This design was run with modified .lib files in place of the original ASAP7 PDK's. Gate delays, capacitances and power were changed (see the excerpt below), so these are not the results of the original ASAP7. The PDK's .lef, .gds and wire RC files are unchanged.

===== src/rtl/instr_prefetch_queue.sv =====
`timescale 1ns/1ps
// Purpose: sequential instruction prefetcher with a DEPTH-entry in-order {pc, instr} FIFO and redirect flush.
// Latency: response in cycle N is visible on deq_* in cycle N+1; first request after redirect in cycle R+1.
// Backpressure: credit based; requests stop while count + outstanding == DEPTH, so the FIFO never overflows.
//
// Ports:
//   clk, reset          - single clock, asynchronous active-low reset
//   mem_req_*           - fetch request channel (valid/ready), byte address of the instruction
//   mem_rsp_*           - in-order response channel, one 32-bit word per accepted request
//   deq_*               - head entry to decode (valid/ready), pc and instruction read combinationally
//   redirect, redirect_pc - taken branch: flush the FIFO and restart fetching at redirect_pc
//   count               - occupied FIFO entries
module instr_prefetch_queue #(
    parameter int          DEPTH    = 4,
    parameter logic [63:0] RESET_PC = 64'h0
) (
    input  logic                     clk,
    input  logic                     reset,
    output logic                     mem_req_valid,
    output logic [63:0]              mem_req_addr,
    input  logic                     mem_req_ready,
    input  logic                     mem_rsp_valid,
    input  logic [31:0]              mem_rsp_data,
    output logic                     deq_valid,
    input  logic                     deq_ready,
    output logic [63:0]              deq_pc,
    output logic [31:0]              deq_instr,
    input  logic                     redirect,
    input  logic [63:0]              redirect_pc,
    output logic [$clog2(DEPTH):0]   count
);

    localparam int AW = $clog2(DEPTH);
    localparam int CW = AW + 1;
    localparam logic [CW:0] DEPTH_W = (CW+1)'(DEPTH);

    logic [63:0]   fetch_pc_q, fetch_pc_d;
    logic [63:0]   fifo_pc_q    [DEPTH];
    logic [31:0]   fifo_instr_q [DEPTH];
    logic [63:0]   pcq_q        [DEPTH];
    logic [AW-1:0] rd_ptr_q, rd_ptr_d, wr_ptr_q, wr_ptr_d;
    logic [AW-1:0] pcq_rd_q, pcq_rd_d, pcq_wr_q, pcq_wr_d;
    logic [CW-1:0] count_q, count_d;
    logic [CW-1:0] outst_q, outst_d;
    logic [CW-1:0] discard_q, discard_d;

    logic [CW:0]   credit_used;
    logic          req_acc, rsp_keep, rsp_drop, deq_fire;

    // Outstanding requests hold a reserved FIFO slot, so count + outstanding is the credit in use.
    assign credit_used   = {1'b0, count_q} + {1'b0, outst_q};
    assign mem_req_valid = (credit_used < DEPTH_W) && !redirect;
    assign mem_req_addr  = fetch_pc_q;
    assign req_acc       = mem_req_valid && mem_req_ready;

    // A response arriving in the redirect cycle belongs to the flushed stream and is never written.
    assign rsp_keep = mem_rsp_valid && (discard_q == '0) && !redirect;
    assign rsp_drop = mem_rsp_valid && (discard_q != '0);

    assign deq_valid = (count_q != '0);
    assign deq_pc    = fifo_pc_q[rd_ptr_q];
    assign deq_instr = fifo_instr_q[rd_ptr_q];
    assign deq_fire  = deq_valid && deq_ready;
    assign count     = count_q;

    always_comb begin
        fetch_pc_d = fetch_pc_q;
        rd_ptr_d   = rd_ptr_q;
        wr_ptr_d   = wr_ptr_q;
        pcq_rd_d   = pcq_rd_q;
        pcq_wr_d   = pcq_wr_q;
        count_d    = count_q;
        discard_d  = discard_q;
        outst_d    = outst_q + CW'(req_acc) - CW'(mem_rsp_valid);

        if (req_acc) begin
            fetch_pc_d = fetch_pc_q + 64'd4;
            pcq_wr_d   = pcq_wr_q + 1'b1;
        end
        // The PC queue tracks every in-flight request, kept or discarded alike.
        if (mem_rsp_valid) begin
            pcq_rd_d = pcq_rd_q + 1'b1;
        end

        if (redirect) begin
            fetch_pc_d = redirect_pc;
            rd_ptr_d   = '0;
            wr_ptr_d   = '0;
            count_d    = '0;
            // Everything still in flight after this edge is stale.
            discard_d  = outst_q - CW'(mem_rsp_valid);
        end else begin
            if (rsp_keep) begin
                wr_ptr_d = wr_ptr_q + 1'b1;
            end
            if (rsp_drop) begin
                discard_d = discard_q - 1'b1;
            end
            if (deq_fire) begin
                rd_ptr_d = rd_ptr_q + 1'b1;
            end
            count_d = count_q + CW'(rsp_keep) - CW'(deq_fire);
        end
    end

    always_ff @(posedge clk or negedge reset) begin
        if (!reset) begin
            fetch_pc_q <= RESET_PC;
            rd_ptr_q   <= '0;
            wr_ptr_q   <= '0;
            pcq_rd_q   <= '0;
            pcq_wr_q   <= '0;
            count_q    <= '0;
            outst_q    <= '0;
            discard_q  <= '0;
            for (int i = 0; i < DEPTH; i++) begin
                fifo_pc_q[i]    <= '0;
                fifo_instr_q[i] <= '0;
                pcq_q[i]        <= '0;
            end
        end else begin
            fetch_pc_q <= fetch_pc_d;
            rd_ptr_q   <= rd_ptr_d;
            wr_ptr_q   <= wr_ptr_d;
            pcq_rd_q   <= pcq_rd_d;
            pcq_wr_q   <= pcq_wr_d;
            count_q    <= count_d;
            outst_q    <= outst_d;
            discard_q  <= discard_d;
            if (req_acc) begin
                pcq_q[pcq_wr_q] <= fetch_pc_q;
            end
            if (rsp_keep) begin
                fifo_pc_q[wr_ptr_q]    <= pcq_q[pcq_rd_q];
                fifo_instr_q[wr_ptr_q] <= mem_rsp_data;
            end
        end
    end

endmodule


===== config.mk =====
export PLATFORM = asap7
export DESIGN_NAME = instr_prefetch_queue
export DESIGN_NICKNAME = d
export VERILOG_FILES = /design/src/rtl/instr_prefetch_queue.sv
export SDC_FILE = /design/constraint.sdc
export NUM_CORES = 1
export LEC_CHECK = 0
export BUFFER_PORTS_ARGS = -buffer_cell BUFx2_ASAP7_75t_R
export CORE_MARGIN = 1
export CORE_UTILIZATION = 50
export CORNER = TC
export CTS_BUF_LIST = BUFx8_ASAP7_75t_R BUFx16f_ASAP7_75t_R
export CTS_CLUSTER_DIAMETER = 50
export CTS_CLUSTER_SIZE = 30
export DETAILED_ROUTE_END_ITERATION = 10
export PLACE_DENSITY = 0.82
export SKIP_LAST_GASP = 1
export SLEW_MARGIN = 15
export SYNTH_ARGS = -nofsm -noshare
export SYNTH_HDL_FRONTEND = slang
export SYNTH_SLANG_ARGS = --single-unit
export TC_NLDM_LIB_FILES = /design/modified/asap7sc7p5t_AO_RVT_TT_nldm_211120.lib /design/modified/asap7sc7p5t_INVBUF_RVT_TT_nldm_220122.lib /design/modified/asap7sc7p5t_OA_RVT_TT_nldm_211120.lib /design/modified/asap7sc7p5t_SIMPLE_RVT_TT_nldm_211120.lib /design/modified/asap7sc7p5t_SEQ_RVT_TT_nldm_220123.lib

===== constraint.sdc =====
# times in ps, capacitances in fF
create_clock -name clk -period 240 [get_ports clk]
set_input_delay 24 -clock clk [delete_from_list [all_inputs] [get_ports clk]]
set_output_delay 24 -clock clk [all_outputs]
set_load 1 [all_outputs]

===== asap7_excerpts/config.mk =====
# Some lines of asap7/config.mk
# The design's config.mk overrides what is set with ?=.
export DONT_USE_CELLS          = *x1p*_ASAP7* *xp*_ASAP7*
export DONT_USE_CELLS          += SDF* ICG*
export IO_PLACER_H             ?= M4
export IO_PLACER_V             ?= M5
export MIN_ROUTING_LAYER       ?= M2
export MIN_CLK_ROUTING_LAYER   ?= M4
export MAX_ROUTING_LAYER       ?= M7

===== asap7_excerpts/tech.lef =====
# Some lines of asap7/lef/asap7_tech_1x_201209.lef
LAYER M2
  TYPE ROUTING ;
  DIRECTION HORIZONTAL ;
  WIDTH 0.018 ;
  PITCH 0.045 0.036 ;
END M2
LAYER M3
  TYPE ROUTING ;
  DIRECTION VERTICAL ;
  PITCH 0.036 ;
  WIDTH 0.018 ;
END M3
LAYER M4
  TYPE ROUTING ;
  DIRECTION HORIZONTAL ;
  PITCH 0.048 ;
  WIDTH 0.024 ;
END M4
LAYER M5
  TYPE ROUTING ;
  DIRECTION VERTICAL ;
  PITCH 0.048 ;
  WIDTH 0.024 ;
END M5
LAYER M6
  TYPE ROUTING ;
  DIRECTION HORIZONTAL ;
  PITCH 0.064 ;
  WIDTH 0.032 ;
END M6
LAYER M7
  TYPE ROUTING ;
  DIRECTION VERTICAL ;
  PITCH 0.064 ;
  WIDTH 0.032 ;
  TYPE ROUTING ;
  DIRECTION VERTICAL ;
END M7
# Some lines of asap7/lef/asap7sc7p5t_28_R_1x_220121a.lef
SITE asap7sc7p5t
  CLASS CORE ;
  SIZE 0.054 BY 0.270 ;
END asap7sc7p5t

===== asap7_excerpts/setRC.tcl =====
# Some lines of asap7/setRC.tcl
# kohm/um and fF/um, for estimates until the routed wires are extracted.
set_layer_rc -layer M2 -resistance 4.62311E-02 -capacitance 1.84542E-01
set_layer_rc -layer M3 -resistance 3.63251E-02 -capacitance 1.53955E-01
set_layer_rc -layer M4 -resistance 2.03083E-02 -capacitance 1.89434E-01
set_layer_rc -layer M5 -resistance 1.93005E-02 -capacitance 1.71593E-01
set_layer_rc -layer M6 -resistance 1.18619E-02 -capacitance 1.76146E-01
set_layer_rc -layer M7 -resistance 1.25311E-02 -capacitance 1.47030E-01
set_wire_rc -signal -resistance 3.23151E-02 -capacitance 1.73323E-01
set_wire_rc -clock -resistance 5.13971E-02 -capacitance 1.44549E-01

===== asap7_excerpts/modified/cells.lib =====
/* modified .lib: these are not the original PDK's values */
/* Excerpt of the modified library that the flow read. It holds, for a selection of cell families,
   the type with the most instances after synthesis (run 1). Some cells of the worst setup path
   after layout (run 1) are included. Delay tables are given for some arcs of that path, cut to the
   rows and columns near its slews and loads. Where several tables fit an arc's edges, the slowest
   sets its delay; tables that set no delay on this path are left out. Further tables are examples,
   with their first few index points only. All files have the units and conditions of the first.
   Everything else is left out. */
/* /design/modified/asap7sc7p5t_AO_RVT_TT_nldm_211120.lib (modified) */
library (asap7sc7p5t_AO_RVT_TT_nldm_211120) {
  delay_model : table_lookup;
  capacitive_load_unit (1,ff);
  leakage_power_unit : "1pW";
  time_unit : "1ps";
  voltage_unit : "1V";
  nom_voltage : 0.7;
  lu_table_template (delay_template_7x7_x1) {
    variable_1 : input_net_transition;
    variable_2 : total_output_net_capacitance;
  }
  cell (AO21x1_ASAP7_75t_R) {
    area : 0.08748;
    leakage_power () {
      value : 101.92;
    }
    pin (Y) {
      direction : output;
      function : "(A1 * A2) + (B)";
    }
    pin (A1) {
      direction : input;
      capacitance : 0.617188;
      rise_capacitance : 0.617188;
      fall_capacitance : 0.607702;
    }
    pin (A2) {
      direction : input;
      capacitance : 0.632722;
      rise_capacitance : 0.632722;
      fall_capacitance : 0.632267;
    }
    pin (B) {
      direction : input;
      capacitance : 0.633518;
      rise_capacitance : 0.626606;
      fall_capacitance : 0.633518;
    }
  }
  cell (AO222x2_ASAP7_75t_R) {
    area : 0.17496;
    pin (Y) {
      direction : output;
      function : "(A1 * A2) + (B1 * B2) + (C1 * C2)";
      timing () {
        related_pin : "C1";
        timing_sense : positive_unate;
        timing_type : combinational;
        when : "(A1 * !A2 * B1 * !B2 * C2)";
        cell_fall (delay_template_7x7_x1) {
          index_1 ("5, 10, 20");
          index_2 ("1.44, 2.88");
          values ( \
            "32.6308, 36.2478", \
            "33.5307, 37.1437", \
            "35.5876, 39.2025" \
          );
        }
      }
    }
    pin (A1) {
      direction : input;
      capacitance : 0.608234;
      rise_capacitance : 0.600247;
      fall_capacitance : 0.608234;
    }
    pin (A2) {
      direction : input;
      capacitance : 0.571279;
      rise_capacitance : 0.571273;
      fall_capacitance : 0.571279;
    }
    pin (B1) {
      direction : input;
      capacitance : 0.604282;
      rise_capacitance : 0.596917;
      fall_capacitance : 0.604282;
    }
    pin (B2) {
      direction : input;
      capacitance : 0.553941;
      rise_capacitance : 0.553941;
      fall_capacitance : 0.552542;
    }
    pin (C1) {
      direction : input;
      capacitance : 0.65395;
      rise_capacitance : 0.65395;
      fall_capacitance : 0.652951;
    }
    pin (C2) {
      direction : input;
      capacitance : 0.605824;
      rise_capacitance : 0.605824;
      fall_capacitance : 0.597842;
    }
  }
}
/* /design/modified/asap7sc7p5t_INVBUF_RVT_TT_nldm_220122.lib (modified) */
library (asap7sc7p5t_INVBUF_RVT_TT_nldm_211120) {
  lu_table_template (delay_template_7x7_x1) {
    variable_1 : input_net_transition;
    variable_2 : total_output_net_capacitance;
  }
  cell (BUFx2_ASAP7_75t_R) {
    area : 0.0729;
    leakage_power () {
      value : 136.426;
    }
    pin (Y) {
      direction : output;
      function : "A";
    }
    pin (A) {
      direction : input;
      capacitance : 0.550307;
      rise_capacitance : 0.550307;
      fall_capacitance : 0.550257;
    }
  }
  cell (BUFx3_ASAP7_75t_R) {
    area : 0.08748;
    pin (Y) {
      direction : output;
      function : "A";
      timing () {
        related_pin : "A";
        timing_sense : positive_unate;
        timing_type : combinational;
        cell_fall (delay_template_7x7_x1) {
          index_1 ("10, 20, 40");
          index_2 ("1.44, 2.88, 5.76");
          values ( \
            "11.9164, 13.3682, 15.8103", \
            "14.3146, 15.7537, 18.1823", \
            "18.3486, 19.8624, 22.3716" \
          );
        }
      }
    }
    pin (A) {
      direction : input;
      capacitance : 0.648478;
      rise_capacitance : 0.648478;
      fall_capacitance : 0.648453;
    }
  }
  cell (INVx1_ASAP7_75t_R) {
    area : 0.04374;
    leakage_power () {
      value : 57.8094;
    }
    pin (Y) {
      direction : output;
      function : "!A";
      timing () {
        related_pin : "A";
        timing_sense : negative_unate;
        timing_type : combinational;
        cell_rise (delay_template_7x7_x1) {
          index_1 ("5, 10, 20");
          index_2 ("0.72, 1.44");
          values ( \
            "6.56179, 9.34919", \
            "8.26439, 11.0351", \
            "11.0135, 14.5052" \
          );
        }
      }
    }
    pin (A) {
      direction : input;
      capacitance : 0.762511;
      rise_capacitance : 0.762511;
      fall_capacitance : 0.762166;
    }
  }
}
/* /design/modified/asap7sc7p5t_OA_RVT_TT_nldm_211120.lib (modified) */
library (asap7sc7p5t_OA_RVT_TT_nldm_211120) {
  lu_table_template (delay_template_7x7_x1) {
    variable_1 : input_net_transition;
    variable_2 : total_output_net_capacitance;
  }
  power_lut_template (power_template_7x7_x1) {
    variable_1 : input_transition_time;
    variable_2 : total_output_net_capacitance;
  }
  cell (OA21x2_ASAP7_75t_R) {
    area : 0.10206;
    leakage_power () {
      value : 316.523;
    }
    pin (Y) {
      direction : output;
      function : "(A1 * B) + (A2 * B)";
      internal_power () {
        related_pin : "B";
        when : "(!A1 * A2)";
        rise_power (power_template_7x7_x1) {
          index_1 ("5, 10, 20");
          index_2 ("1.44, 2.88");
          values ( \
            "0.169916, 0.178127", \
            "0.166293, 0.174257", \
            "0.1622, 0.165886" \
          );
        }
      }
    }
    pin (A1) {
      direction : input;
      capacitance : 0.654527;
      rise_capacitance : 0.645631;
      fall_capacitance : 0.654527;
    }
    pin (A2) {
      direction : input;
      capacitance : 0.690171;
      rise_capacitance : 0.68903;
      fall_capacitance : 0.690171;
    }
    pin (B) {
      direction : input;
      capacitance : 0.675732;
      rise_capacitance : 0.675732;
      fall_capacitance : 0.666831;
    }
  }
  cell (OA31x2_ASAP7_75t_R) {
    area : 0.2187;
    pin (Y) {
      direction : output;
      function : "(A1 * B1) + (A2 * B1) + (A3 * B1)";
      timing () {
        related_pin : "A3";
        timing_sense : positive_unate;
        timing_type : combinational;
        cell_fall (delay_template_7x7_x1) {
          index_1 ("10, 20");
          index_2 ("1.44, 2.88, 5.76");
          values ( \
            "18.4448, 21.0704, 25.3754", \
            "20.5503, 23.1636, 27.4713" \
          );
        }
      }
    }
    pin (A1) {
      direction : input;
      capacitance : 1.04047;
      rise_capacitance : 1.02136;
      fall_capacitance : 1.04047;
    }
    pin (A2) {
      direction : input;
      capacitance : 1.04585;
      rise_capacitance : 1.02866;
      fall_capacitance : 1.04585;
    }
    pin (A3) {
      direction : input;
      capacitance : 1.2551;
      rise_capacitance : 1.2551;
      fall_capacitance : 1.25336;
    }
    pin (B1) {
      direction : input;
      capacitance : 0.592124;
      rise_capacitance : 0.592124;
      fall_capacitance : 0.582978;
    }
  }
}
/* /design/modified/asap7sc7p5t_SIMPLE_RVT_TT_nldm_211120.lib (modified) */
library (asap7sc7p5t_SIMPLE_RVT_TT_nldm_211120) {
  lu_table_template (delay_template_7x7_x1) {
    variable_1 : input_net_transition;
    variable_2 : total_output_net_capacitance;
  }
  power_lut_template (power_template_7x7_x1) {
    variable_1 : input_transition_time;
    variable_2 : total_output_net_capacitance;
  }
  cell (AND2x2_ASAP7_75t_R) {
    area : 0.08748;
    leakage_power () {
      value : 136.305;
    }
    pin (Y) {
      direction : output;
      function : "(A * B)";
      timing () {
        related_pin : "A";
        timing_sense : positive_unate;
        timing_type : combinational;
        cell_rise (delay_template_7x7_x1) {
          index_1 ("5, 10");
          index_2 ("1.44, 2.88, 5.76");
          values ( \
            "21.1913, 25.099, 31.8882", \
            "22.5123, 26.4082, 33.2235" \
          );
        }
      }
    }
    pin (A) {
      direction : input;
      capacitance : 0.44466;
      rise_capacitance : 0.44466;
      fall_capacitance : 0.432495;
    }
    pin (B) {
      direction : input;
      capacitance : 0.484216;
      rise_capacitance : 0.483943;
      fall_capacitance : 0.484216;
    }
  }
  cell (FAx1_ASAP7_75t_R) {
    area : 0.20412;
    leakage_power () {
      value : 227.042;
    }
    pin (CON) {
      direction : output;
      function : "(!A * !B) + (!A * !CI) + (!B * !CI)";
      timing () {
        related_pin : "A";
        timing_sense : negative_unate;
        timing_type : combinational;
        cell_rise (delay_template_7x7_x1) {
          index_1 ("5, 10, 20");
          index_2 ("0.72, 1.44");
          values ( \
            "11.6576, 15.0773", \
            "12.6286, 16.081", \
            "14.3662, 17.8142" \
          );
        }
      }
    }
    pin (SN) {
      direction : output;
      function : "(A * B * !CI) + (A * !B * CI) + (!A * B * CI) + (!A * !B * !CI)";
    }
    pin (A) {
      direction : input;
      capacitance : 2.15581;
      rise_capacitance : 2.15148;
      fall_capacitance : 2.15581;
    }
    pin (B) {
      direction : input;
      capacitance : 2.35612;
      rise_capacitance : 2.35511;
      fall_capacitance : 2.35612;
    }
    pin (CI) {
      direction : input;
      capacitance : 1.76346;
      rise_capacitance : 1.76091;
      fall_capacitance : 1.76346;
    }
  }
  cell (NAND2x1_ASAP7_75t_R) {
    area : 0.08748;
    leakage_power () {
      value : 119.519;
    }
    pin (Y) {
      direction : output;
      function : "(!A) + (!B)";
      timing () {
        related_pin : "A";
        timing_sense : negative_unate;
        timing_type : combinational;
        cell_rise (delay_template_7x7_x1) {
          index_1 ("5, 10, 20");
          index_2 ("0.72, 1.44");
          values ( \
            "6.22626, 8.00478", \
            "7.2555, 9.0924", \
            "9.45042, 11.2527" \
          );
        }
      }
      internal_power () {
        related_pin : "B";
        rise_power (power_template_7x7_x1) {
          index_1 ("5, 10, 20");
          index_2 ("0.72, 1.44, 2.88");
          values ( \
            "0.209407, 0.217737, 0.224483", \
            "0.201168, 0.207695, 0.215244", \
            "0.193019, 0.197985, 0.205507" \
          );
        }
      }
    }
    pin (A) {
      direction : input;
      capacitance : 1.23773;
      rise_capacitance : 1.23773;
      fall_capacitance : 1.19246;
    }
    pin (B) {
      direction : input;
      capacitance : 1.23791;
      rise_capacitance : 1.23605;
      fall_capacitance : 1.23791;
    }
  }
  cell (NOR2x1_ASAP7_75t_R) {
    area : 0.08748;
    leakage_power () {
      value : 72.2153;
    }
    pin (Y) {
      direction : output;
      function : "(!A * !B)";
      timing () {
        related_pin : "A";
        timing_sense : negative_unate;
        timing_type : combinational;
        cell_rise (delay_template_7x7_x1) {
          index_1 ("5, 10");
          index_2 ("0.72, 1.44, 2.88");
          values ( \
            "6.45732, 8.40936, 12.2549", \
            "7.50346, 9.4709, 13.3364" \
          );
        }
      }
    }
    pin (A) {
      direction : input;
      capacitance : 1.01137;
      rise_capacitance : 0.97338;
      fall_capacitance : 1.01137;
    }
    pin (B) {
      direction : input;
      capacitance : 1.02735;
      rise_capacitance : 1.02735;
      fall_capacitance : 1.02486;
    }
  }
  cell (OR2x2_ASAP7_75t_R) {
    area : 0.08748;
    leakage_power () {
      value : 184.729;
    }
    pin (Y) {
      direction : output;
      function : "(A) + (B)";
      timing () {
        related_pin : "B";
        timing_sense : positive_unate;
        timing_type : combinational;
        cell_fall (delay_template_7x7_x1) {
          index_1 ("5, 10");
          index_2 ("1.44, 2.88, 5.76");
          values ( \
            "19.3292, 22.2531, 27.0738", \
            "20.4839, 23.3941, 28.2344" \
          );
        }
      }
    }
    pin (A) {
      direction : input;
      capacitance : 0.450978;
      rise_capacitance : 0.440958;
      fall_capacitance : 0.450978;
    }
    pin (B) {
      direction : input;
      capacitance : 0.46348;
      rise_capacitance : 0.46348;
      fall_capacitance : 0.462408;
    }
  }
  cell (OR3x1_ASAP7_75t_R) {
    area : 0.08748;
    pin (Y) {
      direction : output;
      function : "(A) + (B) + (C)";
      timing () {
        related_pin : "C";
        timing_sense : positive_unate;
        timing_type : combinational;
        cell_fall (delay_template_7x7_x1) {
          index_1 ("10, 20, 40");
          index_2 ("2.88, 5.76");
          values ( \
            "32.8278, 41.551", \
            "34.5779, 43.3295", \
            "37.7776, 46.5045" \
          );
        }
      }
    }
    pin (A) {
      direction : input;
      capacitance : 0.526443;
      rise_capacitance : 0.526443;
      fall_capacitance : 0.524577;
    }
    pin (B) {
      direction : input;
      capacitance : 0.492225;
      rise_capacitance : 0.482151;
      fall_capacitance : 0.492225;
    }
    pin (C) {
      direction : input;
      capacitance : 0.49248;
      rise_capacitance : 0.481466;
      fall_capacitance : 0.49248;
    }
  }
  cell (TIEHIx1_ASAP7_75t_R) {
    area : 0.04374;
    leakage_power () {
      value : 1.08727;
    }
    pin (H) {
      direction : output;
      function : "1";
    }
  }
  cell (XNOR2x2_ASAP7_75t_R) {
    area : 0.16038;
    leakage_power () {
      value : 432.863;
    }
    pin (Y) {
      direction : output;
      function : "(A * B) + (!A * !B)";
      timing () {
        related_pin : "A";
        timing_sense : positive_unate;
        timing_type : combinational;
        when : "B";
        cell_rise (delay_template_7x7_x1) {
          index_1 ("5, 10, 20");
          index_2 ("1.44, 2.88, 5.76");
          values ( \
            "12.2893, 14.3633, 17.9249", \
            "12.9372, 15.0109, 18.5733", \
            "14.1989, 16.2657, 19.8149" \
          );
        }
      }
    }
    pin (A) {
      direction : input;
      capacitance : 1.27418;
      rise_capacitance : 1.26859;
      fall_capacitance : 1.27418;
    }
    pin (B) {
      direction : input;
      capacitance : 1.23186;
      rise_capacitance : 1.23186;
      fall_capacitance : 1.09486;
    }
  }
}
/* /design/modified/asap7sc7p5t_SEQ_RVT_TT_nldm_220123.lib (modified) */
library (asap7sc7p5t_SEQ_RVT_TT_nldm_220123) {
  lu_table_template (delay_template_7x7) {
    variable_1 : input_net_transition;
    variable_2 : total_output_net_capacitance;
  }
  power_lut_template (passive_power_template_7x1) {
    variable_1 : input_transition_time;
  }
  cell (DFFASRHQNx1_ASAP7_75t_R) {
    area : 0.37908;
    leakage_power () {
      value : 279.898;
    }
    pin (QN) {
      direction : output;
      function : "IQN";
      timing () {
        related_pin : "CLK";
        timing_sense : non_unate;
        timing_type : rising_edge;
        cell_fall (delay_template_7x7) {
          index_1 ("10, 20");
          index_2 ("1.44, 2.88, 5.76");
          values ( \
            "36.5133, 42.0567, 50.2484", \
            "38.5623, 44.1068, 52.3" \
          );
        }
      }
    }
    pin (CLK) {
      direction : input;
      capacitance : 0.449012;
      rise_capacitance : 0.449012;
      fall_capacitance : 0.447263;
      internal_power () {
        when : "(!D * !RESETN * !SETN * !QN)";
        rise_power (passive_power_template_7x1) {
          index_1 ("5, 10, 20");
          values ( \
            "0.323087, 0.319571, 0.313666" \
          );
        }
      }
    }
    pin (D) {
      direction : input;
      capacitance : 0.544829;
      rise_capacitance : 0.544829;
      fall_capacitance : 0.541992;
    }
    pin (RESETN) {
      direction : input;
      capacitance : 0.717596;
      rise_capacitance : 0.717596;
      fall_capacitance : 0.715204;
    }
    pin (SETN) {
      direction : input;
      capacitance : 1.04707;
      rise_capacitance : 1.04492;
      fall_capacitance : 1.04707;
    }
    ff (IQN,IQNN) {
      clear : "!SETN";
      clocked_on : "CLK";
      next_state : "!D";
      preset : "!RESETN";
    }
  }
}

The following results are with the modified .lib, not the original.
[Yosys cells after proc, flatten, opt, wreduce, memory -nomap -nowiden]
Index checks and enable logic that the tools add are counted.
Cells by class
  add/subtract/negate cells: 12
  order comparisons: 7
  multiplexer cells: 27
  bitwise logic cells: 4
  reduce and logical (&&, ||, !) cells: 16
Operators with widths (number)
  $bwmux W256: 2
  $mux W64: 8
  $bmux W64 S2: 2
  $demux W64 S2: 2
  $bwmux W128: 1
  $mux W32: 3
  $add A64 B3 Y64 const B: 1
  $bmux W32 S2: 1
  $demux W32 S2: 1
  $ge A3 B3 Y1 const B: 4
  $not A2 Y3: 4
  $mux W3: 3
  $sub A3 B1 Y3: 3
  $add A2 B1 Y2 const B: 4
  $logic_and A1 B1 Y1: 8
  $mux W2: 4
  $reduce_bool A2 Y1: 4
  $add A3 B1 Y3: 2
  $lt A3 B1 Y1 const B: 2
  $reduce_bool A3 Y1: 2
  $add A3 B3 Y4: 1
  $lt A4 B3 Y1 const B: 1
  $logic_not A3 Y1: 1
  $sub A3 B1 Y3 const B: 1
  $logic_not A1 Y1: 1
Word-level totals
  bits in registers: 721
  input bits: 102
  output and inout port bits: 165
  logic and storage cells: 86

[Longest topological paths before layout]
Gate-level depths: netlist (run 1).
  depth in word-level cells: 6
  mapped depth: 11
  depth with buffers taken out: 9

[Least setup slack after synthesis (run 1)]
OpenSTA, ideal clock, no wires.
  path kind: reg2reg
  from: register outst_q[1]
  to: register outst_q[2]
  setup time: 11.1 ps
  arrival: 269.4 ps
  path slack: -40.4 ps
  cell stages (with the launch flop): 11
  cell sequence: DFFASRHQNx1 AO211x2 AND5x2 NAND2x1 BUFx2 BUFx2 NAND2x1 AOI21x1 FAx1 XNOR2x2 XNOR2x2
Between the ends
  longest elaborated chain between the ends: 6
Ends and longest elaborated chain
  from (decl): RTL line 44  | logic [CW-1:0] outst_q, outst_d;
  from (signal assigned): RTL line 128  | outst_q <= outst_d;
  $add A3 B3 Y4: RTL line 51  | assign credit_used = {1'b0, count_q} + {1'b0, outst_q};
  $lt A4 B3 Y1: RTL line 52  | assign mem_req_valid = (credit_used < DEPTH_W) && !redirect;
  $logic_and A1 B1 Y1: RTL line 52
  named net mem_req_valid: RTL line 19  | output logic mem_req_valid,
  $logic_and A1 B1 Y1: RTL line 54  | assign req_acc = mem_req_valid && mem_req_ready;
  $add A3 B1 Y3: RTL line 74  | outst_d = outst_q + CW'(req_acc) - CW'(mem_rsp_valid);
  $sub A3 B1 Y3: RTL line 74
  named net outst_d[2]: RTL line 44
The timed path passes the listed nets, and every way through them passes these cells.
A chain may end at the register's enable or synchronous reset.

[Final worst setup path (run 1)]
  from: register fetch_pc_q[13], in the netlist mem_req_addr[13]
  to: register fetch_pc_q[48], in the netlist mem_req_addr[48]
Between the ends
  longest elaborated chain between the ends: 3
Ends and longest elaborated chain
  from (decl): RTL line 37  | logic [63:0] fetch_pc_q, fetch_pc_d;
  from (signal assigned): RTL line 122  | fetch_pc_q <= fetch_pc_d;
  $add A64 B3 Y64: RTL line 77  | fetch_pc_d = fetch_pc_q + 64'd4;
  $mux W64: RTL line 76  | if (req_acc) begin
  $mux W64: RTL line 85  | if (redirect) begin
Every way passes these cells. The select of a mux whose other input is x is not followed.

[Use of the excerpt's cells after synthesis (run 1)]
Cells by type
  DFFASRHQNx1: number 721, area of all instances 273.317 um^2
  NAND2x1: number 624, area of all instances 54.588 um^2
  OA21x2: number 523, area of all instances 53.377 um^2
  AO21x1: number 449, area of all instances 39.279 um^2
  INVx1: number 348, area of all instances 15.222 um^2
  BUFx2: number 284, area of all instances 20.704 um^2
  NOR2x1: number 191, area of all instances 16.709 um^2
  OR2x2: number 145, area of all instances 12.685 um^2
  AND2x2: number 97, area of all instances 8.486 um^2
  OR3x1: number 41, area of all instances 3.587 um^2
  BUFx3: number 30, area of all instances 2.624 um^2
  XNOR2x2: number 19, area of all instances 3.047 um^2
  AO222x2: number 5, area of all instances 0.875 um^2
  FAx1: number 2, area of all instances 0.408 um^2
  OA31x2: number 1, area of all instances 0.219 um^2
  TIEHIx1: number 1, area of all instances 0.044 um^2
  other types (22): number 383, area of all instances 45.592 um^2
  all cells: number 3864, area of all instances 550.760 um^2

[Worst setup path after layout (run 1), arc by arc]
With extracted wires. A load is pins plus wire; the timer also models wire resistance, so a delay can differ from the table's value at that load.
Start of the path
  path kind: reg2reg
  clock arrival at the launching flip-flop: 69.3 ps
Arcs
  DFFASRHQNx1: pins CLK->QN, edges rise->fall, wire delay to the input 0.0 ps, slew at the input 13.3 ps, fanout 2, load 2.45 fF, arc delay 40.9 ps, arrival at the output 110.2 ps
  OR5x1: pins E->Y, edges fall->fall, wire delay to the input 0.4 ps, slew at the input 22.0 ps, fanout 2, load 1.50 fF, arc delay 45.5 ps, arrival at the output 156.1 ps
  BUFx3: pins A->Y, edges fall->fall, wire delay to the input 0.2 ps, slew at the input 18.9 ps, fanout 2, load 2.07 fF, arc delay 14.6 ps, arrival at the output 170.8 ps
  OR5x1: pins A->Y, edges fall->fall, wire delay to the input 0.3 ps, slew at the input 6.4 ps, fanout 2, load 2.00 fF, arc delay 37.6 ps, arrival at the output 208.7 ps
  OR3x1: pins C->Y, edges fall->fall, wire delay to the input 0.4 ps, slew at the input 22.4 ps, fanout 3, load 3.88 fF, arc delay 37.5 ps, arrival at the output 246.5 ps
  BUFx3: pins A->Y, edges fall->fall, wire delay to the input 1.2 ps, slew at the input 29.8 ps, fanout 4, load 5.74 fF, arc delay 19.8 ps, arrival at the output 267.6 ps
  OA31x2: pins A3->Y, edges fall->fall, wire delay to the input 0.5 ps, slew at the input 12.4 ps, fanout 2, load 1.19 fF, arc delay 18.5 ps, arrival at the output 286.6 ps
  OR2x2: pins B->Y, edges fall->fall, wire delay to the input 0.1 ps, slew at the input 9.3 ps, fanout 1, load 0.74 fF, arc delay 18.9 ps, arrival at the output 305.6 ps
  AO222x2: pins C1->Y, edges fall->fall, wire delay to the input 0.1 ps, slew at the input 8.0 ps, fanout 1, load 0.59 fF, arc delay 31.0 ps, arrival at the output 336.6 ps
End of the path
  arrival: 336.7 ps
  required time: 300.9 ps
  path slack: -35.7 ps

The following results are with the modified .lib, not the original.
==> summary.txt, run 1 <==
Outcome
  • Outcome: finished, violations left
  • Violated checks: negative setup slack

Setup path
  • Startpoint types: flip-flop
  • CP startpoint: mem_req_addr[13]
  • R2R Setup Slk: -36 ps
  • Slowest CP cell: OR5x1
  • CP Data Arrival Time: 337 ps
  • Crit. End Element: flip-flop
  • Critical R2R Capture: mem_req_addr[48]
  • R2R depth: 8
  • Crit-path max cell delay: 45 ps
  • Delay-heaviest family, CP: simple AND/OR/NAND/NOR gates
  • Worst-path cell chain: OR5x1 > BUFx3 > OR5x1 > OR3x1 > BUFx3 > OA31x2 > OR2x2 > AO222x2
  • CP Class: flip-flop to flip-flop
  • Crit. path cell count: 8
  • Worst path buffer plus inverter count: 2
  • Crit path max fanout: 4
  • WP data required: 301 ps
  • Reg2Reg Launch Point: mem_req_addr[13]

Power
  • Maximum vdd drop: 0.0128 V
  • Leakage: 751 nW
  • Cell Pwr Density: 26,200 nW/µm²

Flow run
  • Max-cap viol count: 0

Clock network
  • Clock buffer depth: 3
  • Clk Latency, worst-skew pair: 71 ps
  • CTS tree: done
  • Num CTS Buffers: 28
  • CTS root buffer: BUFx8
  • H-tree levels: 1
  • Sink Count: 721
  • CTS clk-pin slew, worst paths: 13 ps

Logic synthesis
  • Primary FF master, synth: DFFASRHQNx1
  • Area share of fa/ha/maj cells after synthesis: 0.0741%
  • Netlist cell types: 38
  • Syn_area_per_cell: 0.143 µm²
  • Register bit count reported by yosys: 721
  • Synth area leaders: DFFASRHQNx1 (50%), NAND2x1 (9.9%), OA21x2 (9.7%), AO21x1 (7.1%), BUFx2 (3.8%)
  • Synth warn: 1
  • Post-Syn Area: 551 µm²
  • Async SR Flop Fraction: 100%
  • Post-synthesis sequential area ratio: 49.6%
  • Yosys top cell by area: DFFASRHQNx1
  • Simple-gate portion of the synthesized area: 18.9%
  • Synth Instances: 3,864
  • Yosys top cell area share: 49.6%
  • XOR/XNOR Fraction of Synth Area: 0.582%
  • Largest family of logic cells by synthesized area: compound AO/OA/AOI/OAI gates
  • Compound-Gate Fraction of Synth Area: 23.6%

Die
  • Die height: 35.2 µm
  • Core area: 1090 µm²
  • Rows: 122
  • Starting Density: 50.4%
  • DIE AREA: 1240 µm²
  • Die X: 35.2 µm
  • I/O pin count: 267

Timing
  • Actual transition at the worst max-transition pin: 264 ps
  • Period minus WS final: 276 ps
  • Setup_tns: -6020 ps
  • RSZ-0062 raised after global routing: true
  • Count of final setup violators: 419
  • Max Clock Skew: 9.76 ps
  • Pins Over Slew Limit: 0
  • Final worst slack: -35.7 ps
  • Final period util: 115%
  • Min Hold Slack: 0.710 ps
  • Rel. slew slack: 17.5%
  • Hold Violations, Final: 0
  • Fmax: 3630 MHz

Final layout
  • N_diodes: 0
  • Most frequent cells in the layout: DFFASRHQNx1 (721), TIEHIx1 (721), OA21x2 (523)
  • Post-route cell area: 712 µm²
  • Nets: 5,469
  • Non-Filler Instances: 5,672
  • Share of cells above drive strength 1: 42.5%
  • P&R area growth vs syn: 29.2%

Routing
  • TritonRoute pass-1 iters: 5
  • Routed len/inst: 2.66 µm
  • DR vias/cell: 7.74
  • Antenna Violating Nets Remaining: 0
  • Number of DRC markers in iteration 0: 1,230
  • Vias post-DR: 43,900
  • # DRC: 0
  • Routed Wire Length: 15,100 µm

Global route
  • Largest net degree at the start of global routing: 112
  • First-pass GRT wire length: 21,100 µm
  • GRT overflow: 0
  • Total Routing Usage GR: 13.3%
  • Vias in the first global route: 37,100

Placement
  • Cell Area, Placed: 622 µm²
  • Final Wtd Congestion: 0.580
  • Post-DP HPWL: 8880 µm
  • Pre-CTS setup slack: -27.0 ps
  • Post-Place Cells: 5,145
  • PortBufs: 266

Min path
  • Hold crit path type: input port to asynchronous set/reset pin
-- sequential cells by signal (all words and copies together) (netlist names) --
signal and flops:
pcq_rd_q 2, mem_req_addr 64, fifo_instr_q 128, outst_q 3, rd_ptr_q 2, pcq_wr_q 2, fifo_pc_q 256, pcq_q 256
discard_q 3, count 3, wr_ptr_q 2
-- layer usage --
| metal | global-route usage [%] | wire length [µm] |
|---|---|---|
| M7 | 0.0629 | 9 |
| M6 | 0 | 9 |
| M5 | 1.75 | 369 |
| M4 | 2.86 | 2510 |
| M3 | 28.3 | 7700 |
| M2 | 32.0 | 4480 |
-- logic make-up (layout without fill, tap and decap cells) --
family	Yosys count	in the layout
compound gates	1277	1277
xor+xnor	20	20
fa+ha+maj	2	2
buf+inv	673	1455
other cells	1	721
simple gates	1170	1170
flops	721	721
-- tightest hold or removal path: cells and delay by family --
family                 cells  cell delay, ps
buffers and inverters      4              55
-- report_power, final --
group / total (W) / switching (W) / internal (W)
combinational: 0.00961 / 0.00436 / 0.00525
clock: 0.00207 / 0.00113 / 0.000945
sequential: 0.00695 / 0.00101 / 0.00593
total: 0.0186 / 0.00650 / 0.0121
-- worst max path at each step --
| stage | end | slack, ps |
|---|---|---|
| detailed placement | mem_req_addr[37] | -27 |
| global route | mem_req_addr[48] | -35 |
| finish | mem_req_addr[48] | -36 |
| CTS | mem_req_addr[45] | -29 |
| floorplan | mem_req_addr[63] | -29 |
| global placement | mem_req_addr[48] | -25 |
-- cells in the mapped netlist, types with 30 or more instances --
cell,instances
BUFx3,30
OA21x2,523
DFFASRHQNx1,721
OR4x1,36
OAI21x1,70
BUFx2,284
INVx1,348
OR2x2,145
OR3x1,41
NOR2x1,191
AO21x1,449
AND2x2,97
NAND2x1,624
OA211x2,166
-- metrics by stage --
stage | power, W | utilization (%)
global route | 0.0190 | 65.2
global placement | 0.0144 | 56.9
CTS | 0.0177 | 62.4
floorplan | 0.0128 | -
finish | 0.0186 | 65.2
detailed placement | 0.0145 | 56.9
-- cell type report --
| class | count | area [µm²] |
|---|---|---|
| Fill cell | 4444 | 380 |
| Multi-Input combinational cell | 2469 | 250 |
| Timing Repair Buffer | 1076 | 123 |
| Tap cell | 306 | 8.92 |
| Sequential cell | 721 | 273 |
| Clock buffer | 29 | 8.86 |
| Clock inverter | 2 | 0.481 |
| Inverter | 348 | 15.5 |
| Tie cell | 721 | 31.5 |
-- repair_timing --
item	in CTS	in global routing
hold buffers	285	2
endpoints found under the hold margin	369	2
setup endpoints to repair	287	471
setup buffers	42	77
gates cloned	67	44
pin swaps	80	106
resized for setup	352	418
(Power assumes the default switching activity.)
==> run 2: changes to the inputs <==
Settings changed: CORE_ASPECT_RATIO from default to 1.5, GPL_TIMING_DRIVEN from default to 0.
The following results are with the modified .lib, not the original.
==> run 2 against run 1 <==
  * The run still ends with negative setup slack unresolved
  * Die area up 0.22%
  * Critical path depth up 2
  * Largest cell class unchanged
  * Sequential share of layout area down 1.4 points
  * Clock skew up 4.6 ps
==> summary.txt, run 2 (synthesis gave the netlist of run 1 again) <==
Routing
  • DR vias/cell: 7.54 (-2.5%)
  • # DRC: 0 (unchanged)
  • M3 wire len: 8950 µm (+16%)
  • WL M4: 2160 µm (-14%)
  • Routed Wire Length: 16,200 µm (+7.1%)
  • Routed len/inst: 2.78 µm (+4.5%)
  • Vias post-DR: 43,900 (-0.064%)
  • TritonRoute pass-1 iters: 4 (-1)
  • Number of DRC markers in iteration 0: 1,033 (-16%)
  • Antenna Violating Nets Remaining: 0 (unchanged)
  • M2 Routed Length: 4400 µm (-1.7%)

Timing
  • Period minus WS final: 300 ps (+24.4 ps)
  • Pins Over Slew Limit: 0 (unchanged)
  • Rel. slew slack: 11.7% (-5.8 points)
  • Hold Violations, Final: 0 (unchanged)
  • Final period util: 125% (+10 points)
  • Setup_tns: -13,628 ps (-7609 ps)
  • Final worst slack: -60.1 ps (-24.4 ps)
  • Min Hold Slack: 1.66 ps (+0.949 ps)
  • RSZ-0062 raised after global routing: true
  • Actual transition at the worst max-transition pin: 283 ps (+18.7 ps)
  • Count of final setup violators: 797 (+90%)
  • Fmax: 3330 MHz (-8.1%)
  • Max Clock Skew: 14.4 ps (+4.61 ps)

Global route
  • Largest net degree at the start of global routing: 119 (+6.3%)
  • First-pass GRT wire length: 22,600 µm (+7.0%)
  • Total Routing Usage GR: 14.4% (+1.1 points)
  • GRT overflow: 0 (unchanged)
  • Vias in the first global route: 39,200 (+5.8%)

Die
  • DIE AREA: 1240 µm² (+0.22%)
  • Die X: 29.1 µm (-17%)
  • Rows: 150 (+23%)
  • I/O pin count: 267 (unchanged)
  • Die height: 42.6 µm (+21%)
  • Core area: 1100 µm² (+0.32%)
  • Starting Density: 50.3% (-0.16 points)

Final layout
  • P&R area growth vs syn: 34.2%
  • Nets: 5,542 (+1.3%)
  • Most frequent cells in the layout: DFFASRHQNx1 (721), TIEHIx1 (721), BUFx2 (547)
  • N_diodes: 0 (unchanged)
  • Largest registers: fifo_pc_q: 256 flops, pcq_q: 256 flops, fifo_instr_q: 128 flops
  • Share of cells above drive strength 1: 44.1% (+1.6 points)

Power
  • Cell Pwr Density: 25,000 nW/µm² (-4.4%)
  • Maximum vdd drop: 0.0153 V (+20%)
  • Leakage: 822 nW (+9.5%)

Placement
  • Pre-CTS setup slack: -57.7 ps (-30.7 ps)
  • PortBufs: 264 (-0.75%)
  • Final Wtd Congestion: 0.580 (about the same)
  • Post-DP HPWL: 10,300 µm (+16%)

Clock network
  • Clk Latency, worst-skew pair: 74 ps (+3 ps)
  • CTS root buffer: BUFx8
  • Num CTS Buffers: 28 (unchanged)
  • CTS tree: done
  • Sink Count: 721 (unchanged)
  • Clock buffer depth: 3 (unchanged)
  • CTS clk-pin slew, worst paths: 28 ps (+14 ps)
  • H-tree levels: 1 (unchanged)

Outcome
  • Violated checks: negative setup slack
  • Outcome: finished, violations left

Setup path
  • Crit path max fanout: 4 (unchanged)
  • CP Class: flip-flop to flip-flop
  • WP data required: 299 ps (-2 ps)
  • CP Data Arrival Time: 359 ps (+23 ps)
  • Crit. End Element: flip-flop
  • Startpoint types: flip-flop

Min path
  • Hold crit path type: input port to flip-flop

Flow run
  • Max-cap viol count: 0 (unchanged)
==> run 2: changes by cell type in the layout (fill, tap and decap cells not counted), sizes merged <==
cell | before | now
BUF | 1105 | 1178
==> run 2: layout make-up <==
type	instances	area (µm²)
fill	4285	356
timing repair buffer	851	97.4
clock buffer	29	8.86
buffer	298	44.3
tie	721	31.5
sequential	721	273
tap	376	11.0
inverter	348	15.4
multi-input combinational	2469	257
clock inverter	2	0.481
==> run 2: path summary, 6_finish.rpt <==
check | start | endpoint | slack, ps | cells after the start
min reg2reg | fifo_pc_q[145] | fifo_pc_q[145] | 43 | 2
max | mem_req_addr[3] | mem_req_addr[45] | -60 | 10
min in group asynchronous | reset | fifo_pc_q[237] | 5 | 5
max in group asynchronous | reset | pcq_q[147] | 15 | 7
max reg2reg | mem_req_addr[3] | mem_req_addr[45] | -60 | 10
min | redirect_pc[3] | mem_req_addr[3] | 2 | 5
==> run 2: worst max-delay path, cell delays in order, from the launching register on <==
cell         delay (ps)
DFFASRHQNx1          39
BUFx6f               12
OR4x1                32
BUFx3                14
OR3x1                32
BUFx3                16
OR4x1                40
BUFx6f               15
OR3x1                31
AND2x2               25
AO221x1              26
==> run 2: repair_timing <==
| item | CTS | global route |
|---|---|---|
| pin swaps | 109 | 96 |
| hold buffers | 269 | 1 |
| hold endpoints to repair | 283 | 2 |
| gates resized for setup | 894 | 408 |
| setup buffers | 135 | 97 |
| gates cloned | 72 | 34 |
| setup endpoints to repair | 801 | 896 |
==> run 2: where the power goes <==
part	switching [W]	internal [W]	total, W
logic	0.00433	0.00515	0.00948
clock network	0.00112	0.000945	0.00206
registers	0.00102	0.00594	0.00695
total	0.00647	0.0120	0.0185
==> run 2: per-stage QoR <==
stage / utilization, % / area [µm²] / power [W] / instances
3_3_place_gp: 56.7 / 621 / 0.0145 / 5224
5_1_grt: 67.5 / 739 / 0.0189 / 5815
2_1_floorplan: - / 591 / 0.0128 / 4584
4_1_cts: 64.9 / 712 / 0.0179 / 5731
3_5_place_dp: 56.9 / 624 / 0.0146 / 5230
6_report: 67.5 / 739 / 0.0185 / 5815
==> run 2: layer usage <==
layer	GRT usage [%]	part of all wire, %
M5	3.42	4.0
M6	0	0.025
M2	29.8	27
M7	0	0
M3	33.7	55
M4	2.68	13
==> run 3: changes to the inputs <==
Settings changed: ABC_AREA from default to 1.
The following results are with the modified .lib, not the original.
==> run 3 against run 2 <==
  * The run still ends with negative setup slack unresolved
  * Register-to-register slack better by 58 ps
  * Cell area is 4.1% lower
  * First-iteration DRC count is 20% lower
  * Clock power hardly changed
  * Maximum frequency is 18% higher
  * Largest power group unchanged
==> summary.txt, run 3 <==
Outcome
  • Outcome: finished, violations left
  • Violated checks: negative setup slack

Global route
  • First-pass GRT wire length: 22,100 µm (-2.0%)
  • Largest net degree at the start of global routing: 125 (+5.0%)
  • Total Routing Usage GR: 12.9% (-1.5 points)
  • GRT overflow: 0 (unchanged)
  • Vias in the first global route: 39,800 (+1.4%)

Logic synthesis
  • XOR/XNOR Fraction of Synth Area: 1.23% (+0.65 points)
  • Simple-gate portion of the synthesized area: 26.2% (+7.3 points)
  • Post-Syn Area: 600 µm² (+9.0%)
  • Synth area leaders: DFFASRHQNx1 (46%), NAND2x1 (15%), AO21x1 (12%), OAI21x1 (4.6%), NAND3x1 (4.0%)
  • Register bit count reported by yosys: 721 (unchanged)
  • Synth Instances: 4,283 (+11%)
  • Syn_area_per_cell: 0.140 µm² (-1.7%)
  • Area share of fa/ha/maj cells after synthesis: 0.0680% (-0.0061 points)
  • Netlist cell types: 30 (-21%)
  • Count leader, synth: NAND2x1
  • Yosys top cell by area: DFFASRHQNx1
  • Largest family of logic cells by synthesized area: simple AND/OR/NAND/NOR gates
  • Post-synth top cells: NAND2x1 (1,020), AO21x1 (802), DFFASRHQNx1 (721)
  • Post-synthesis sequential area ratio: 45.5% (-4.1 points)
  • Synth warn: 1 (unchanged)
  • Async SR Flop Fraction: 100% (unchanged)
  • Yosys top cell area share: 45.5% (-4.1 points)
  • Primary FF master, synth: DFFASRHQNx1
  • Compound-Gate Fraction of Synth Area: 20.3% (-3.3 points)

Placement
  • Final Wtd Congestion: 0.599 (+3.2%)
  • Post-DP HPWL: 11,300 µm (+10%)
  • PortBufs: 264 (unchanged)
  • Post-Place Cells: 5,664 (+8.3%)

Setup path
  • Crit. End Element: output pin
  • Crit path max fanout: 6 (+2)
  • Slowest CP cell: DFFASRHQNx1
  • Critical Path End: deq_pc[47]
  • Crit-path max cell delay: 36 ps (-4 ps)
  • R2R Setup Slk: -2 ps (+58 ps)
  • Startpoint types: flip-flop
  • Reg2Reg Launch Point: count[0]
  • Critical R2R Capture: pcq_q[130]
  • Worst-path cell chain: BUFx6f > INVx6 > BUFx12f > BUFx12f > AO21x1 > AO21x1 > NAND2x1 > BUFx3
  • CP startpoint: rd_ptr_q[0]
  • CP Class: flip-flop to output pin
  • CP Data Arrival Time: 230 ps (-129 ps)
  • R2R depth: 14 (+4)
  • WP data required: 216 ps (-83 ps)

Timing
  • Count of final setup violators: 105 (-87%)
  • Actual transition at the worst max-transition pin: 298 ps (+15.5 ps)
  • Fmax: 3930 MHz (+18%)
  • Final period util: 106% (-19 points)
  • Period minus WS final: 254 ps (-45.7 ps)
  • Hold Violations, Final: 0 (unchanged)
  • Final worst slack: -14.4 ps (+45.7 ps)
  • Max Clock Skew: 10.9 ps (-3.49 ps)
  • Rel. slew slack: 6.81% (-4.9 points)
  • Pins Over Slew Limit: 0 (unchanged)
  • RSZ-0062 raised after global routing: true

Flow run
  • Max-cap viol count: 0 (unchanged)

Die
  • Die X: 30.3 µm (+4.1%)
  • I/O pin count: 267 (unchanged)
  • Rows: 156 (+4.0%)
  • Core area: 1190 µm² (+8.6%)
  • Die height: 44.4 µm (+4.2%)
  • DIE AREA: 1350 µm² (+8.4%)
  • Starting Density: 50.4% (+0.18 points)

Power
  • Leakage: 576 nW (-30%)
  • Comb pwr share: 49.8% (-1.5 points)
  • Clock network power share: 11.1% (about the same)
  • Total power draw: 0.0185 W (+0.22%)
  • P_int: 0.0113 W (-6.3%)
  • Sequential share of power: 39.1% (+1.5 points)
  • Maximum vdd drop: 0.0118 V (-23%)
  • Cell Pwr Density: 26,200 nW/µm² (+4.5%)
  • Switching part of the total: 39.2% (+4.2 points)
  • Switching power: 0.00727 W (+12%)

Routing
  • M3 wire len: 8230 µm (-8.0%)
  • Vias post-DR: 43,600 (-0.55%)
  • Routed Wire Length: 14,800 µm (-8.4%)
  • TritonRoute pass-1 iters: 4 (unchanged)
  • WL M4: 1800 µm (-17%)
  • # DRC: 0 (unchanged)
  • Routed len/inst: 2.44 µm (-12%)
  • Number of DRC markers in iteration 0: 823 (-20%)
  • Antenna Violating Nets Remaining: 0 (unchanged)
  • M2 Routed Length: 4450 µm (+1.1%)
  • DR vias/cell: 7.19 (-4.7%)

Clock network
  • Clk Latency, worst-skew pair: 70 ps (-4 ps)
  • CTS root buffer: BUFx8
  • CTS clk-pin slew, worst paths: 17 ps (-10 ps)
  • Sink Count: 721 (unchanged)
  • Clock buffer depth: 3 (unchanged)
  • Num CTS Buffers: 28 (unchanged)
  • CTS tree: done
  • H-tree levels: 1 (unchanged)

Final layout
  • Share of cells above drive strength 1: 24.8% (-19 points)
  • Nets: 5,782 (+4.3%)
  • N_diodes: 0 (unchanged)
  • Non-Filler Instances: 6,070 (+4.4%)
  • Most common cell after layout, fill and taps aside: NAND2x1
  • Largest registers: fifo_pc_q: 256 flops, pcq_q: 256 flops, fifo_instr_q: 128 flops
  • Layout fillers: 5,996 (+40%)
  • P&R area growth vs syn: 18.1%
  • Most frequent cells in the layout: NAND2x1 (1,016), BUFx2 (841), AO21x1 (801)

Min path
  • Hold crit path type: input port to flip-flop
[run 3: changes by cell type in the layout (fill, tap and decap cells not counted), moves of 74 or more]
cell     delta
OR3x1      +99
NAND3x1   +150
NAND2x1   +609
BUFx2     +294
OA21x2    -302
OA211x2   -166
BUFx6f     -74
OR2x2     -139
OAI21x1   +167
BUFx12f   -201
INVx1      -79
NAND2x2   -130
AO21x1    +353
BUFx3     -145
[run 3: timing repair]
item                                    in CTS  in global routing
setup buffers                               24                 24
endpoints found under the hold margin      289                  0
gates cloned                                 4                  6
hold buffers                               321                  0
pin swaps                                   27                 24
endpoints found under the setup margin     356                427
[run 3: routing by layer]
metal,vias to the layer above,part of all wire (%),track usage [%]
M1,15900,-,-
M2,24300,30,27.7
M3,3164,56,30.5
M4,236,12,2.41
M5,8,2.0,1.67
M6,2,0.027,0
M7,-,0.034,0
[run 3: logic make-up after synthesis]
kind of cell,count (synthesis)
DFF,721
xor gates and xnor gates,46
buffers and inverters,632
AOI/OAI and AO/OA,1271
and+or+nand+nor,1610
other,1
adders and majority gates,2
[run 3: power groups by stage]
stage | Sequential (W) | Clock, W | Combinational (W)
after CTS | 0.00725 | 0.00205 | 0.00911
final | 0.00725 | 0.00205 | 0.00924
after global routing | 0.00731 | 0.00214 | 0.00960
after global placement | 0.00739 | 0 | 0.00870
after floorplan | 0.00719 | 0 | 0.00713
after detailed placement | 0.00734 | 0 | 0.00881
[run 3: worst max-delay path, delay by kind of cell (launching register included)]
family / cells / cell delay, ps
AND/OR/NAND/NOR: 1 / 13
AO/OA/AOI/OAI: 2 / 37
flip-flops: 1 / 36
buffers and inverters: 5 / 64
[run 3: how the worst min path moves through the flow]
stage,start,end,slack (ps),cells after the start
floorplan,reset,count[0],11,0
global placement,fifo_instr_q[7],fifo_instr_q[7],35,1
detailed placement,fifo_instr_q[107],fifo_instr_q[107],35,1
CTS,redirect_pc[13],mem_req_addr[13],0.005,6
global route,redirect_pc[44],mem_req_addr[44],0.8,7
finish,redirect_pc[53],mem_req_addr[53],4,7
[run 3: final cells by class]
type                            instances  area [µm²]  area share [%]
Tap cell                              391        11.4            1.61
Tie cell                              721        31.5            4.45
Multi-Input combinational cell       2930         287            40.5
Timing Repair Buffer                  647        51.8            7.31
Clock buffer                           29        8.86            1.25
Buffer                                358        32.0            4.51
Sequential cell                       721         273            38.6
Inverter                              271        12.1            1.71
Clock inverter                          2       0.481          0.0679
[run 3: stage by stage]
stage | cell area (µm²) | hold WS [ps] | setup TNS [ps] | setup WS, ps | util, %
after floorplan | 632 | 11.1 | 0 | 1.60 | -
after global placement | 663 | 34.8 | -466199 | -722 | 55.7
after detailed placement | 665 | 35.1 | -3091 | -37.0 | 55.9
after CTS | 704 | 0.00484 | -744 | -12.8 | 59.2
after global routing | 709 | 0.817 | -1496 | -19.7 | 59.6
final | 709 | 4.01 | -702 | -14.4 | 59.6
